$ cat config.mk
export PLATFORM = ihp-sg13g2
export DESIGN_NAME = mem_arbiter_flat
export DESIGN_NICKNAME = d
export VERILOG_FILES = /design/src/rtl/mem_arbiter_pkg.sv /design/src/rtl/mem_arbiter_if.sv /design/src/rtl/mem_arbiter_rr_pick.sv /design/src/rtl/mem_arbiter.sv /design/src/flat_wrapper.sv
export SDC_FILE = /design/constraint.sdc
export NUM_CORES = 1
export LEC_CHECK = 0
export BUFFER_PORTS_ARGS = -buffer_cell sg13g2_buf_2
export CAP_MARGIN = 20
export CORE_MARGIN = 20
export CORE_UTILIZATION = 40
export CTS_BUF_LIST = sg13g2_buf_4
export DETAILED_ROUTE_END_ITERATION = 8
export GPL_TIMING_DRIVEN = 0
export PLACE_DENSITY = 0.77
export SYNTH_ARGS = -nofsm -noshare
export SYNTH_HDL_FRONTEND = slang
export SYNTH_SLANG_ARGS = --single-unit
$ cat constraint.sdc
create_clock -name clk -period 1.9 [get_ports clk]
set_clock_uncertainty 0.2 [all_clocks]
set_input_delay 0.38 -clock clk [delete_from_list [all_inputs] [get_ports clk]]
set_output_delay 0.38 -clock clk [all_outputs]
set_load 0.005 [all_outputs]
$ cat src/rtl/mem_arbiter_pkg.sv
// Shared definitions for the data-memory arbiter, the per-core control units and the memory block.
package mem_arbiter_pkg;

    typedef enum logic [1:0] {
        IDLE   = 2'd0,
        ACCESS = 2'd1,
        DONE   = 2'd2
    } arb_state_e;

    localparam int DEF_NCORES  = 4;
    localparam int DEF_AW      = 16;
    localparam int DEF_DW      = 8;
    localparam int DEF_MEM_LAT = 2;

    // Bits needed to hold values 0..n-1, never less than one.
    function automatic int idx_width(input int n);
        return (n > 1) ? $clog2(n) : 1;
    endfunction

endpackage

$ cat src/rtl/mem_arbiter_if.sv
// Core-request and memory-port bundle of the data-memory arbiter.
// Handshake: a core holds REQRD/REQWR (with ADDR/WDATA stable) until it sees its one-cycle ACK, then drops them.
interface mem_arbiter_if #(
    parameter int NCORES = 4,
    parameter int AW     = 16,
    parameter int DW     = 8
);
    logic [NCORES-1:0]    REQRD;
    logic [NCORES-1:0]    REQWR;
    logic [NCORES*AW-1:0] ADDR;
    logic [NCORES*DW-1:0] WDATA;
    logic [NCORES-1:0]    ACK;
    logic [NCORES-1:0]    GNT;
    logic [DW-1:0]        RDATA;
    logic                 BUSY;
    logic [AW-1:0]        MEMADDR;
    logic [DW-1:0]        MEMWDATA;
    logic                 MEMREAD;
    logic                 MEMWR;
    logic [DW-1:0]        MEMRDATA;

    // Cores and memory together form the master side; the arbiter is the slave.
    modport master (
        output REQRD, REQWR, ADDR, WDATA, MEMRDATA,
        input  ACK, GNT, RDATA, BUSY, MEMADDR, MEMWDATA, MEMREAD, MEMWR
    );

    modport slave (
        input  REQRD, REQWR, ADDR, WDATA, MEMRDATA,
        output ACK, GNT, RDATA, BUSY, MEMADDR, MEMWDATA, MEMREAD, MEMWR
    );
endinterface

$ cat src/rtl/mem_arbiter_rr_pick.sv
// Combinational round-robin picker: first requester after last_i (wrapping) wins.
module rr_pick #(
    parameter int N  = 4,
    parameter int IW = 2
) (
    input  logic [N-1:0]  req_i,
    input  logic [IW-1:0] last_i,
    output logic [N-1:0]  gnt_o,
    output logic [IW-1:0] idx_o,
    output logic          valid_o
);
    int cand;

    always_comb begin
        gnt_o   = '0;
        idx_o   = '0;
        valid_o = 1'b0;
        cand    = 0;
        for (int k = 1; k <= N; k++) begin
            cand = int'(last_i) + k;
            if (cand >= N) cand = cand - N;
            if (!valid_o && req_i[cand]) begin
                valid_o     = 1'b1;
                gnt_o[cand] = 1'b1;
                idx_o       = cand[IW-1:0];
            end
        end
    end
endmodule

$ cat src/rtl/mem_arbiter.sv
// Round-robin arbiter sharing the single data-memory port between the per-core control units.
// IDLE arbitrates, ACCESS holds the strobe for MEM_LAT cycles, DONE pulses the winner's ACK.
module mem_arbiter
    import mem_arbiter_pkg::*;
#(
    parameter int NCORES  = DEF_NCORES,
    parameter int AW      = DEF_AW,
    parameter int DW      = DEF_DW,
    parameter int MEM_LAT = DEF_MEM_LAT
) (
    input  logic         clk,
    input  logic         rstn,
    mem_arbiter_if.slave bus,
    output arb_state_e   dbg_state_o
);
    localparam int IW = idx_width(NCORES);
    localparam int CW = idx_width(MEM_LAT);

    arb_state_e        state_q;
    logic [IW-1:0]     last_q;
    logic [CW-1:0]     cnt_q;
    logic [NCORES-1:0] gnt_q;
    logic [NCORES-1:0] ack_q;
    logic [DW-1:0]     rdata_q;
    logic [AW-1:0]     memaddr_q;
    logic [DW-1:0]     memwdata_q;
    logic              memread_q;
    logic              memwr_q;

    logic [NCORES-1:0] pick_gnt;
    logic [IW-1:0]     pick_idx;
    logic              pick_valid;
    logic [AW-1:0]     addr_d;
    logic [DW-1:0]     wdata_d;
    logic              wr_d;

    rr_pick #(.N(NCORES), .IW(IW)) u_pick (
        .req_i  (bus.REQRD | bus.REQWR),
        .last_i (last_q),
        .gnt_o  (pick_gnt),
        .idx_o  (pick_idx),
        .valid_o(pick_valid)
    );

    // Write wins when a core raises both request lines.
    always_comb begin
        addr_d  = bus.ADDR[int'(pick_idx)*AW +: AW];
        wdata_d = bus.WDATA[int'(pick_idx)*DW +: DW];
        wr_d    = bus.REQWR[pick_idx];
    end

    always_ff @(posedge clk) begin
        if (!rstn) begin
            state_q    <= IDLE;
            last_q     <= IW'(NCORES - 1);
            cnt_q      <= '0;
            gnt_q      <= '0;
            ack_q      <= '0;
            rdata_q    <= '0;
            memaddr_q  <= '0;
            memwdata_q <= '0;
            memread_q  <= 1'b0;
            memwr_q    <= 1'b0;
        end else begin
            case (state_q)
                IDLE: begin
                    ack_q <= '0;
                    if (pick_valid) begin
                        gnt_q      <= pick_gnt;
                        last_q     <= pick_idx;
                        memaddr_q  <= addr_d;
                        memwdata_q <= wdata_d;
                        memwr_q    <= wr_d;
                        memread_q  <= !wr_d;
                        cnt_q      <= CW'(MEM_LAT - 1);
                        state_q    <= ACCESS;
                    end
                end
                ACCESS: begin
                    if (cnt_q == '0) begin
                        if (memread_q) rdata_q <= bus.MEMRDATA;
                        memread_q <= 1'b0;
                        memwr_q   <= 1'b0;
                        gnt_q     <= '0;
                        ack_q     <= gnt_q;
                        state_q   <= DONE;
                    end else begin
                        cnt_q <= cnt_q - CW'(1);
                    end
                end
                DONE: begin
                    ack_q   <= '0;
                    state_q <= IDLE;
                end
                default: state_q <= IDLE;
            endcase
        end
    end

    assign bus.GNT      = gnt_q;
    assign bus.ACK      = ack_q;
    assign bus.RDATA    = rdata_q;
    assign bus.BUSY     = (state_q != IDLE);
    assign bus.MEMADDR  = memaddr_q;
    assign bus.MEMWDATA = memwdata_q;
    assign bus.MEMREAD  = memread_q;
    assign bus.MEMWR    = memwr_q;
    assign dbg_state_o  = state_q;
endmodule

$ cat src/flat_wrapper.sv
// flat-port wrapper written by rule: the top's interface ports become plain ports
module mem_arbiter_flat import mem_arbiter_pkg::*;
#(
    parameter int NCORES  = DEF_NCORES,
    parameter int AW      = DEF_AW,
    parameter int DW      = DEF_DW,
    parameter int MEM_LAT = DEF_MEM_LAT
)
  (clk, rstn, dbg_state_o, bus_REQRD, bus_REQWR, bus_ADDR, bus_WDATA, bus_MEMRDATA, bus_ACK, bus_GNT, bus_RDATA, bus_BUSY, bus_MEMADDR, bus_MEMWDATA, bus_MEMREAD, bus_MEMWR);
  mem_arbiter_if #(.NCORES(NCORES), .AW(AW), .DW(DW)) bus_i ();
  input  logic clk;
  input  logic rstn;
  output arb_state_e dbg_state_o;
  input wire logic [$bits(bus_i.REQRD)-1:0] bus_REQRD;
  input wire logic [$bits(bus_i.REQWR)-1:0] bus_REQWR;
  input wire logic [$bits(bus_i.ADDR)-1:0] bus_ADDR;
  input wire logic [$bits(bus_i.WDATA)-1:0] bus_WDATA;
  input wire logic [$bits(bus_i.MEMRDATA)-1:0] bus_MEMRDATA;
  output wire logic [$bits(bus_i.ACK)-1:0] bus_ACK;
  output wire logic [$bits(bus_i.GNT)-1:0] bus_GNT;
  output wire logic [$bits(bus_i.RDATA)-1:0] bus_RDATA;
  output wire logic [$bits(bus_i.BUSY)-1:0] bus_BUSY;
  output wire logic [$bits(bus_i.MEMADDR)-1:0] bus_MEMADDR;
  output wire logic [$bits(bus_i.MEMWDATA)-1:0] bus_MEMWDATA;
  output wire logic [$bits(bus_i.MEMREAD)-1:0] bus_MEMREAD;
  output wire logic [$bits(bus_i.MEMWR)-1:0] bus_MEMWR;
  assign bus_i.REQRD = bus_REQRD;
  assign bus_i.REQWR = bus_REQWR;
  assign bus_i.ADDR = bus_ADDR;
  assign bus_i.WDATA = bus_WDATA;
  assign bus_i.MEMRDATA = bus_MEMRDATA;
  assign bus_ACK = bus_i.ACK;
  assign bus_GNT = bus_i.GNT;
  assign bus_RDATA = bus_i.RDATA;
  assign bus_BUSY = bus_i.BUSY;
  assign bus_MEMADDR = bus_i.MEMADDR;
  assign bus_MEMWDATA = bus_i.MEMWDATA;
  assign bus_MEMREAD = bus_i.MEMREAD;
  assign bus_MEMWR = bus_i.MEMWR;
  mem_arbiter #(.NCORES(NCORES), .AW(AW), .DW(DW), .MEM_LAT(MEM_LAT)) u_core (.clk(clk), .rstn(rstn), .bus(bus_i), .dbg_state_o(dbg_state_o));
endmodule
==> results of run 1 <==
==> cells by family (layout without fill, tap and decap cells) <==
family                 Yosys count  after routing  share of synthesized area [%]
and+or+nand+nor                127            127                           20.4
AOI/OAI and AO/OA               72             72                           13.9
other                            1             47                          0.140
buffers and inverters           22            215                           4.34
muxes                           48             48                           16.8
DFF                             47             47                           44.5
==> registers in the layout, indices dropped and copies added (netlist names), 2 cells and up <==
| signal | cells |
|---|---|
| u_core.bus.MEMADDR | 16 |
| u_core.bus.GNT | 4 |
| u_core.bus.MEMWDATA | 8 |
| u_core.last_q | 2 |
| u_core.bus.RDATA | 8 |
| u_core.dbg_state_o | 2 |
| u_core.bus.ACK | 4 |
==> synth_stat cells (all sizes together), types with 4 or more instances <==
| cell | count | area share [%] |
|---|---|---|
| and3 | 4 | 0.98 |
| buf | 18 | 3.9 |
| or2 | 4 | 0.70 |
| nor2b | 5 | 0.95 |
| a21oi | 22 | 3.9 |
| o21ai | 18 | 3.2 |
| a22oi | 29 | 6.1 |
| nand2b | 12 | 2.1 |
| inv | 4 | 0.42 |
| nand2 | 69 | 9.7 |
| dfrbpq | 47 | 44 |
| mux2 | 48 | 17 |
| nor2 | 17 | 2.5 |
| nand3 | 6 | 1.1 |
==> final timing paths <==
check / startpoint / endpoint / slack (ns)
max reg2reg: u_core.last_q[0] / u_core.bus.MEMWDATA[0] / 0.1
min: u_core.bus.MEMADDR[7] / u_core.bus.MEMADDR[7] / 0.09
max: u_core.last_q[0] / u_core.bus.MEMWDATA[0] / 0.1
min reg2reg: u_core.bus.MEMADDR[7] / u_core.bus.MEMADDR[7] / 0.09
==> per-stage QoR <==
stage	util (%)	power, mW	setup slack [ns]	instances	TNS, ns
2_1_floorplan	-	2.02	0.236	363	0
3_3_place_gp	55.9	2.29	-0.0768	521	-1.17
3_5_place_dp	56.9	2.33	-0.324	537	-6.72
4_1_cts	58.4	2.72	0.00561	551	0
5_1_grt	58.9	2.85	-0.0247	556	-0.121
6_report	58.9	2.72	0.100	556	0
==> repair_timing <==
action,4_1_cts,5_1_grt
endpoints found under the hold margin,0,0
setup buffers,4,5
setup endpoints to repair,18,26
gates resized for setup,1,10
hold buffers,0,0
pin swaps,1,2
==> report_power, final <==
group / total, mW / switching, mW / internal (mW)
logic: 0.768 / 0.347 / 0.421
clock network: 0.379 / 0.203 / 0.176
registers: 1.57 / 0.0533 / 1.52
total: 2.72 / 0.604 / 2.11
==> worst max-delay path, cell delays in order, from the launching register on <==
cell      delay (ns)
dfrbpq_1        0.22
buf_4           0.11
buf_1           0.15
nand3b_1        0.11
nand4_1         0.23
nor2_2          0.12
buf_8           0.11
buf_8           0.07
buf_1           0.17
a22oi_1         0.12
nand2_1         0.06
==> cell type report <==
type / instances / area (um^2)
multi-input combinational: 247 / 2660
inverter: 4 / 21.8
clock buffer: 9 / 131
tie: 47 / 341
fill: 715 / 5110
sequential: 47 / 2300
buffer: 18 / 203
timing repair buffer: 183 / 1640
clock inverter: 1 / 5.44
==> routing by layer <==
layer   vias up  global-route usage (%)  wire length (um)
Metal5        -                       0                 0
Metal4        0                       0               359
Metal3       62                    11.2              5450
Metal2     1342                    22.4              8550
Metal1     1591                       -                 -
==> metrics.yaml, run 1 <==
job:
  drv_cap: 0
sta:
  setup_violations: 0
  slew_headroom_pct: 87.5
  slew_viol_final: 0
  fin_crit_sh_pct: 94.7
  drv_fanout: 0
  fmax_mhz: 556
  final_hold_viol_count: 0
  fin_crit_ns: 1.80
  worstMarginPinSlew_ns: 0.314
  fin_hold_ws_ns: 0.0851
yosys:
  syn_area_per_cell_um2: 16.3
  synth_ff_type: "dfrbpq_1"
  synth_seq_cells: 47
  synth-warning-count: 1
  synth_cell_types: 28
  syn_area_um2: 5180
  synthCells: 317
  ys_seq_area_share_pct: 44.5
critical_path:
  critPathKind: "reg2reg"
  reg2regPathDepth: 10
  worstPathArrival_ns: 1.70
  crit_required_ns: 1.80
  cp-start-kind: "register"
  cp-end-kind: "register"
  critPathMaxFanout: 8
final_layout:
  area_delta_synth_final_pct: 41.1
  antennaDiodeCount: 0
  design_area_um2: 7310
  final_layout_size_suffix_gt1_share_pct: 34.5
  layout_commonest_cell: "buf_2"
  layout_common_cells: "buf_2, nand2_1, mux2_1"
  final_nets: 671
global_routing:
  grt_pass1_vias: 3150
  grt_max_degree: 9
  grt.overflow.total: 0
  track_usage_pct: 8.06
  grt_pass1_wl_um: 21700
  antenna_found_initial: 0
power:
  p_per_area_nw_per_um2: 372
  leakagePower_nw: 354
  ir_drop_mv: 4.24
detailed_routing:
  routed_via_density: 5.39
  first_iter_violations: 213
  drc_errors: 0
  wl_um: 14400
  dr.pass1.iters: 4
  wire_per_inst_um: 25.8
  ant_nets: 0
  vias: 2995
placed_design:
  place.port_buffers: 158
  place_hpwl_um: 12200
  gp_congestion: 0.579
  placed_area_um2: 7060
cts:
  cts_inserted_buffers: 9
  cts_root_buffer: "buf_4"
  clock_path_buffers: 2
  htree_levels: 3
  clk_latency_ns: 0.22
  clk_pin_slew_ns: 0.05
  cts_tree: "built"
  cts_sinks: 47
die:
  initial_core_util_pct: 41.7
  core.rowCount: 29
  die-width_um: 154
  die_area_um2: 23700
  taps: 0
  die_h_um: 154
  core_um2: 12400
  io_pins: 159
worst_hold_path:
  holdPathStages: 2
  hold_path_class: "reg2reg"
status:
  status: "completed"
Power figures use the tool's default switching activity.
==> inputs of run 2 (changes only) <==
--- a/config.mk
+++ b/config.mk
@@ -8,11 +8,11 @@
 export BUFFER_PORTS_ARGS = -buffer_cell sg13g2_buf_2
 export CAP_MARGIN = 20
 export CORE_MARGIN = 20
-export CORE_UTILIZATION = 40
+export CORE_UTILIZATION = 49
 export CTS_BUF_LIST = sg13g2_buf_4
 export DETAILED_ROUTE_END_ITERATION = 8
 export GPL_TIMING_DRIVEN = 0
-export PLACE_DENSITY = 0.77
+export PLACE_DENSITY = 0.91
 export SYNTH_ARGS = -nofsm -noshare
 export SYNTH_HDL_FRONTEND = slang
 export SYNTH_SLANG_ARGS = --single-unit
==> metrics.yaml, run 2 (same netlist as run 1, synthesis figures left out) <==
status:
  status: "completed"
critical_path:
  critPathMaxFanout: 8  # unchanged
  critPathKind: "in2reg"
  crit_required_ns: 1.81  # about the same
  crit_chain: "buf_2 -> nor2_1 -> nand3_1 -> nand4_1 -> buf_1 -> buf_1 -> buf_2 -> mux2_1 -> a22oi_1 -> nand2_1"
  cp.buffers_inverters: 4  # -1
  worstPathArrival_ns: 1.69  # about the same
  cp-start-kind: "primary input"
  cp_slowest_cell: "mux2_1"
  reg2reg_slack_ns: 0.12  # +0.02 ns
  cp-end-kind: "register"
  max_stage_delay_ns: 0.20  # -0.03 ns
  cp_top_family: "buffers and inverters"
die:
  core_um2: 10000  # -19%
  die-width_um: 143  # -7.1%
  io_pins: 159  # unchanged
  initial_core_util_pct: 51.6  # +9.8 points
  taps: 0  # unchanged
  die_h_um: 143  # -7.1%
  die_area_um2: 20400  # -14%
  core.rowCount: 26  # -10%
worst_hold_path:
  hold_path_class: "reg2reg"
global_routing:
  grt_pass1_vias: 3072  # -2.5%
  busiest_layer: "Metal2"
  track_usage_pct: 9.77  # +1.7 points
  grt_use_metal3_pct: 12.7  # +1.4 points
  use_metal2_pct: 27.9  # +5.5 points
  grt_use_metal4_pct: 0.511  # +0.51 points
  grt_pass1_wl_um: 21700  # about the same
  grt_max_degree: 9  # unchanged
  grt.overflow.total: 0  # unchanged
  antenna_found_initial: 0  # unchanged
sta:
  tns_ns: 0  # unchanged
  final_hold_viol_count: 0  # unchanged
  fmax_mhz: 560  # +0.83%
  fin_crit_ns: 1.79  # -0.0148 ns
  slew_viol_final: 0  # unchanged
  slew_headroom_pct: 87.5  # about the same
  rsz0062_at_grt: "false"
  worstMarginPinSlew_ns: 0.315  # +0.000199 ns
  setup_violations: 0  # unchanged
  fin_crit_sh_pct: 94.0  # -0.78 points
  drv_fanout: 0  # unchanged
detailed_routing:
  first_iter_violations: 226  # +6.1%
  vias: 3075  # +2.7%
  ant_nets: 0  # unchanged
  wl_um: 15000  # +4.6%
  routed_via_density: 5.55  # +3.0%
  wire_per_inst_um: 27.1  # +5.0%
  drc_errors: 0  # unchanged
  dr.pass1.iters: 4  # unchanged
cts:
  cts_sinks: 47  # unchanged
  cts_root_buffer: "buf_4"
  clock_path_buffers: 2  # unchanged
  clk_latency_ns: 0.23  # about the same
  hold_buffers: 0  # unchanged
  clk_pin_slew_ns: 0.04  # about the same
  cts_tree: "built"
  htree_levels: 3  # unchanged
  cts_inserted_buffers: 9  # unchanged
power:
  p_sw_share_pct: 22.6  # +0.40 points
  p_seq_share_pct: 57.6  # -0.2 points
  p_clk_share_pct: 14.1  # +0.2 points
  p_int_mw: 2.11  # about the same
  ir_drop_mv: 8.97  # +110%
  p_switching_mw: 0.617  # +2.3%
  p_per_area_nw_per_um2: 375  # +0.83%
  leakagePower_nw: 217  # -39%
  comb_power_share_pct: 28.4  # about the same
final_layout:
  layout_commonest_cell: "buf_2"
  final_layout_size_suffix_gt1_share_pct: 34.7  # +0.12 points
  postLayoutCoreUtil_pct: 72.5  # +14 points
  area_delta_synth_final_pct: 40.6
  largest_reg_flops: 16  # unchanged
  design_area_um2: 7280  # -0.37%
  layout_common_cells: "buf_2, nand2_1, mux2_1"
  antennaDiodeCount: 0  # unchanged
  final_nets: 669  # -0.30%
placed_design:
  placed_area_um2: 7060  # unchanged
  place.port_buffers: 158  # unchanged
  gp_congestion: 0.536  # -7.5%
  place_hpwl_um: 12900  # +5.6%
job:
  drv_cap: 0  # unchanged
run 2: routing by layer:
metal / wire length (um) / up-vias
Metal1: - / 1589
Metal2: 8340 / 1371
Metal3: 5600 / 115
Metal4: 1080 / 0
Metal5: 0 / -
run 2: cell type report:
type,instances,area [um^2]
Timing Repair Buffer,181,1620
Buffer,18,203
Clock inverter,1,5.44
Clock buffer,9,131
Inverter,4,21.8
Tie cell,47,341
Fill cell,487,2770
Sequential cell,47,2300
Multi-Input combinational cell,247,2650
run 2: metrics by stage:
stage               setup slack [ns]  std cells  hold slack [ns]  power, mW
floorplan                      0.236        363           0.0682       2.02
global placement             -0.0680        521           0.0691       2.28
detailed placement            -0.320        537           0.0759       2.34
CTS                           0.0414        551           0.0880       2.73
global route                 0.00135        554           0.0944       2.85
finish                         0.115        554           0.0875       2.73
run 2: worst paths after layout:
path                                        startpoint                endpoint  cells after the start
worst min register to register  u_core.bus.MEMADDR[14]  u_core.bus.MEMADDR[14]                      2
worst max register to register   u_core.dbg_state_o[1]   u_core.bus.MEMADDR[7]                     12
worst min-delay path            u_core.bus.MEMADDR[14]  u_core.bus.MEMADDR[14]                      2
worst max-delay path                      bus_REQWR[2]   u_core.bus.MEMADDR[6]                     10
run 2: tightest hold or removal path, stage by stage, from the launching register on:
cell      delay, ns
dfrbpq_1       0.18
nand2_1        0.04
nand2_1        0.04
run 2: power by group through the flow:
stage | logic (mW) | clock network, mW | registers, mW
global placement | 0.705 | 0 | 1.58
CTS | 0.763 | 0.399 | 1.57
floorplan | 0.439 | 0 | 1.58
global route | 0.837 | 0.437 | 1.58
finish | 0.774 | 0.384 | 1.57
detailed placement | 0.751 | 0 | 1.59
run 2: repair_timing:
item                                    4_1_cts  5_1_grt
setup buffers                                 4        3
endpoints found under the setup margin       18       22
endpoints found under the hold margin         0        0
pin swaps                                     2        1
gates resized for setup                       1        9
==> inputs of run 3 (changes only) <==
--- a/config.mk
+++ b/config.mk
@@ -7,7 +7,6 @@
 export LEC_CHECK = 0
 export BUFFER_PORTS_ARGS = -buffer_cell sg13g2_buf_2
 export CAP_MARGIN = 20
-export CORE_MARGIN = 20
 export CORE_UTILIZATION = 49
 export CTS_BUF_LIST = sg13g2_buf_4
 export DETAILED_ROUTE_END_ITERATION = 8
==> metrics.yaml, run 3 (same netlist as run 1, synthesis figures left out) <==
cts:
  cts_inserted_buffers: 9  # unchanged
  htree_levels: 3  # unchanged
  clock_path_buffers: 2  # unchanged
  cts_tree: "built"
  clk_latency_ns: 0.22  # about the same
  hold_buffers: 0  # unchanged
  cts_sinks: 47  # unchanged
  cts_root_buffer: "buf_4"
  clk_pin_slew_ns: 0.05  # about the same
die:
  io_pins: 159  # unchanged
  die-width_um: 138  # -3.5%
  taps: 0  # unchanged
  core.rowCount: 26  # unchanged
  die_area_um2: 19000  # -6.9%
  die_h_um: 138  # -3.5%
  initial_core_util_pct: 51.6  # unchanged
  core_um2: 10000  # unchanged
sta:
  fin_crit_sh_pct: 94.0  # about the same
  setup_violations: 0  # unchanged
  fin_crit_ns: 1.79  # +0.000639 ns
  fmax_mhz: 560  # about the same
  worstMarginPinSlew_ns: 0.323  # +0.00794 ns
  final_hold_viol_count: 0  # unchanged
  tns_ns: 0  # unchanged
  slew_headroom_pct: 87.1  # -0.32 points
  drv_fanout: 0  # unchanged
  slew_viol_final: 0  # unchanged
final_layout:
  final_layout_size_suffix_gt1_share_pct: 34.6  # -0.069 points
  postLayoutCoreUtil_pct: 72.8  # +0.31 points
  area_delta_synth_final_pct: 41.2
  final_nets: 673  # +0.60%
  layout_commonest_cell: "buf_2"
  layout_common_cells: "buf_2, nand2_1, mux2_1"
  antennaDiodeCount: 0  # unchanged
  largest_reg_flops: 16  # unchanged
critical_path:
  cp-start-kind: "primary input"
  critPathMaxFanout: 8  # unchanged
  reg2reg_to: "u_core.bus.MEMWDATA[5]"
  reg2regPathDepth: 10  # -2
  worstPathArrival_ns: 1.69  # about the same
  crit_path_end: "u_core.bus.MEMWDATA[3]"
  reg2reg_slack_ns: 0.12  # about the same
  cp-end-kind: "register"
  crit_path_start: "bus_REQWR[2]"
  crit_required_ns: 1.80  # about the same
  timing.rr.start: "u_core.last_q[1]"
  critPathKind: "in2reg"
detailed_routing:
  routed_via_density: 5.56  # +0.15%
  first_iter_violations: 199  # -12%
  dr.pass1.iters: 4  # unchanged
  wire_per_inst_um: 26.2  # -3.4%
  vias: 3102  # +0.88%
  drc_errors: 0  # unchanged
  wl_um: 14600  # -2.7%
  ant_nets: 0  # unchanged
power:
  p_total_mw: 2.75  # +0.83%
  leakagePower_nw: 220  # +1.5%
  p_seq_share_pct: 56.9  # -0.7 points
  comb_power_share_pct: 28.5  # about the same
  p_switching_mw: 0.637  # +3.2%
  p_per_area_nw_per_um2: 376  # +0.41%
  ir_drop_mv: 7.00  # -22%
  p_clk_share_pct: 14.6  # +0.5 points
  p_int_mw: 2.12  # +0.16%
  p_sw_share_pct: 23.1  # +0.52 points
global_routing:
  antenna_found_initial: 0  # unchanged
  track_usage_pct: 10.3  # +0.51 points
  grt_max_degree: 9  # unchanged
  grt_pass1_wl_um: 22100  # +2.2%
  grt.overflow.total: 0  # unchanged
  grt_pass1_vias: 3180  # +3.5%
worst_hold_path:
  hold_path_class: "reg2reg"
job:
  drv_cap: 0  # unchanged
placed_design:
  gp_congestion: 0.575  # +7.4%
  place.port_buffers: 158  # unchanged
  place_hpwl_um: 12400  # -3.5%
status:
  status: "completed"
-- run 3: area by class of cell --
class	count	area, um^2
tie cells	47	341
clock inverters	1	5.44
repair buffers	185	1650
flip-flops and latches	47	2300
inverters	4	21.8
fillers	468	2730
clock buffers	9	131
plain buffers	18	203
multi-input cells	247	2650
-- run 3: routing by layer --
layer | GRT usage, % | vias to the layer above | wire length, um
Metal3 | 14.2 | 87 | 5510
Metal1 | - | 1592 | -
Metal4 | 0 | 0 | 471
Metal2 | 28.7 | 1423 | 8630
Metal5 | 0 | - | 0
-- run 3: worst min path at each step --
stage	startpoint	end	slack, ns	cells past startpoint
6_report	u_core.bus.MEMADDR[15]	u_core.bus.MEMADDR[15]	0.09	2
5_1_grt	u_core.bus.MEMADDR[6]	u_core.bus.MEMADDR[6]	0.1	2
4_1_cts	u_core.bus.MEMADDR[15]	u_core.bus.MEMADDR[15]	0.09	2
3_5_place_dp	u_core.bus.MEMADDR[15]	u_core.bus.MEMADDR[15]	0.07	2
3_3_place_gp	u_core.bus.MEMADDR[0]	u_core.bus.MEMADDR[0]	0.07	2
2_1_floorplan	u_core.bus.MEMADDR[0]	u_core.bus.MEMADDR[0]	0.07	2
-- run 3: stage by stage --
| stage | setup WS [ns] | hold slack (ns) | std cells | instance area, um^2 |
|---|---|---|---|---|
| 2_1_floorplan | 0.236 | 0.0682 | 363 | 5510 |
| 3_5_place_dp | -0.312 | 0.0743 | 537 | 7060 |
| 5_1_grt | -0.0114 | 0.0988 | 558 | 7310 |
| 3_3_place_gp | -0.0638 | 0.0690 | 521 | 6950 |
| 4_1_cts | 0.0164 | 0.0864 | 550 | 7230 |
| 6_report | 0.114 | 0.0854 | 558 | 7310 |
-- run 3: power by group through the flow --
stage	registers [mW]	clock network (mW)	logic, mW
after CTS	1.57	0.405	0.756
final	1.57	0.401	0.784
after global placement	1.58	0	0.703
after global routing	1.58	0.445	0.852
after detailed placement	1.59	0	0.750
after floorplan	1.58	0	0.439
-- run 3: what timing repair did --
action / CTS / global route
pin swaps: 2 / 0
gates cloned: 0 / 0
setup buffers: 3 / 8
setup endpoints to repair: 20 / 24
gates resized for setup: 1 / 10
-- run 3: worst max-delay path, cell delays in order --
cell and delay [ns]:
buf_2 0.08, nor2_1 0.17, nand3_1 0.15, nand4_1 0.08, buf_1 0.12, buf_1 0.16
buf_2 0.19, mux2_1 0.19, a22oi_1 0.10, nand2_1 0.08
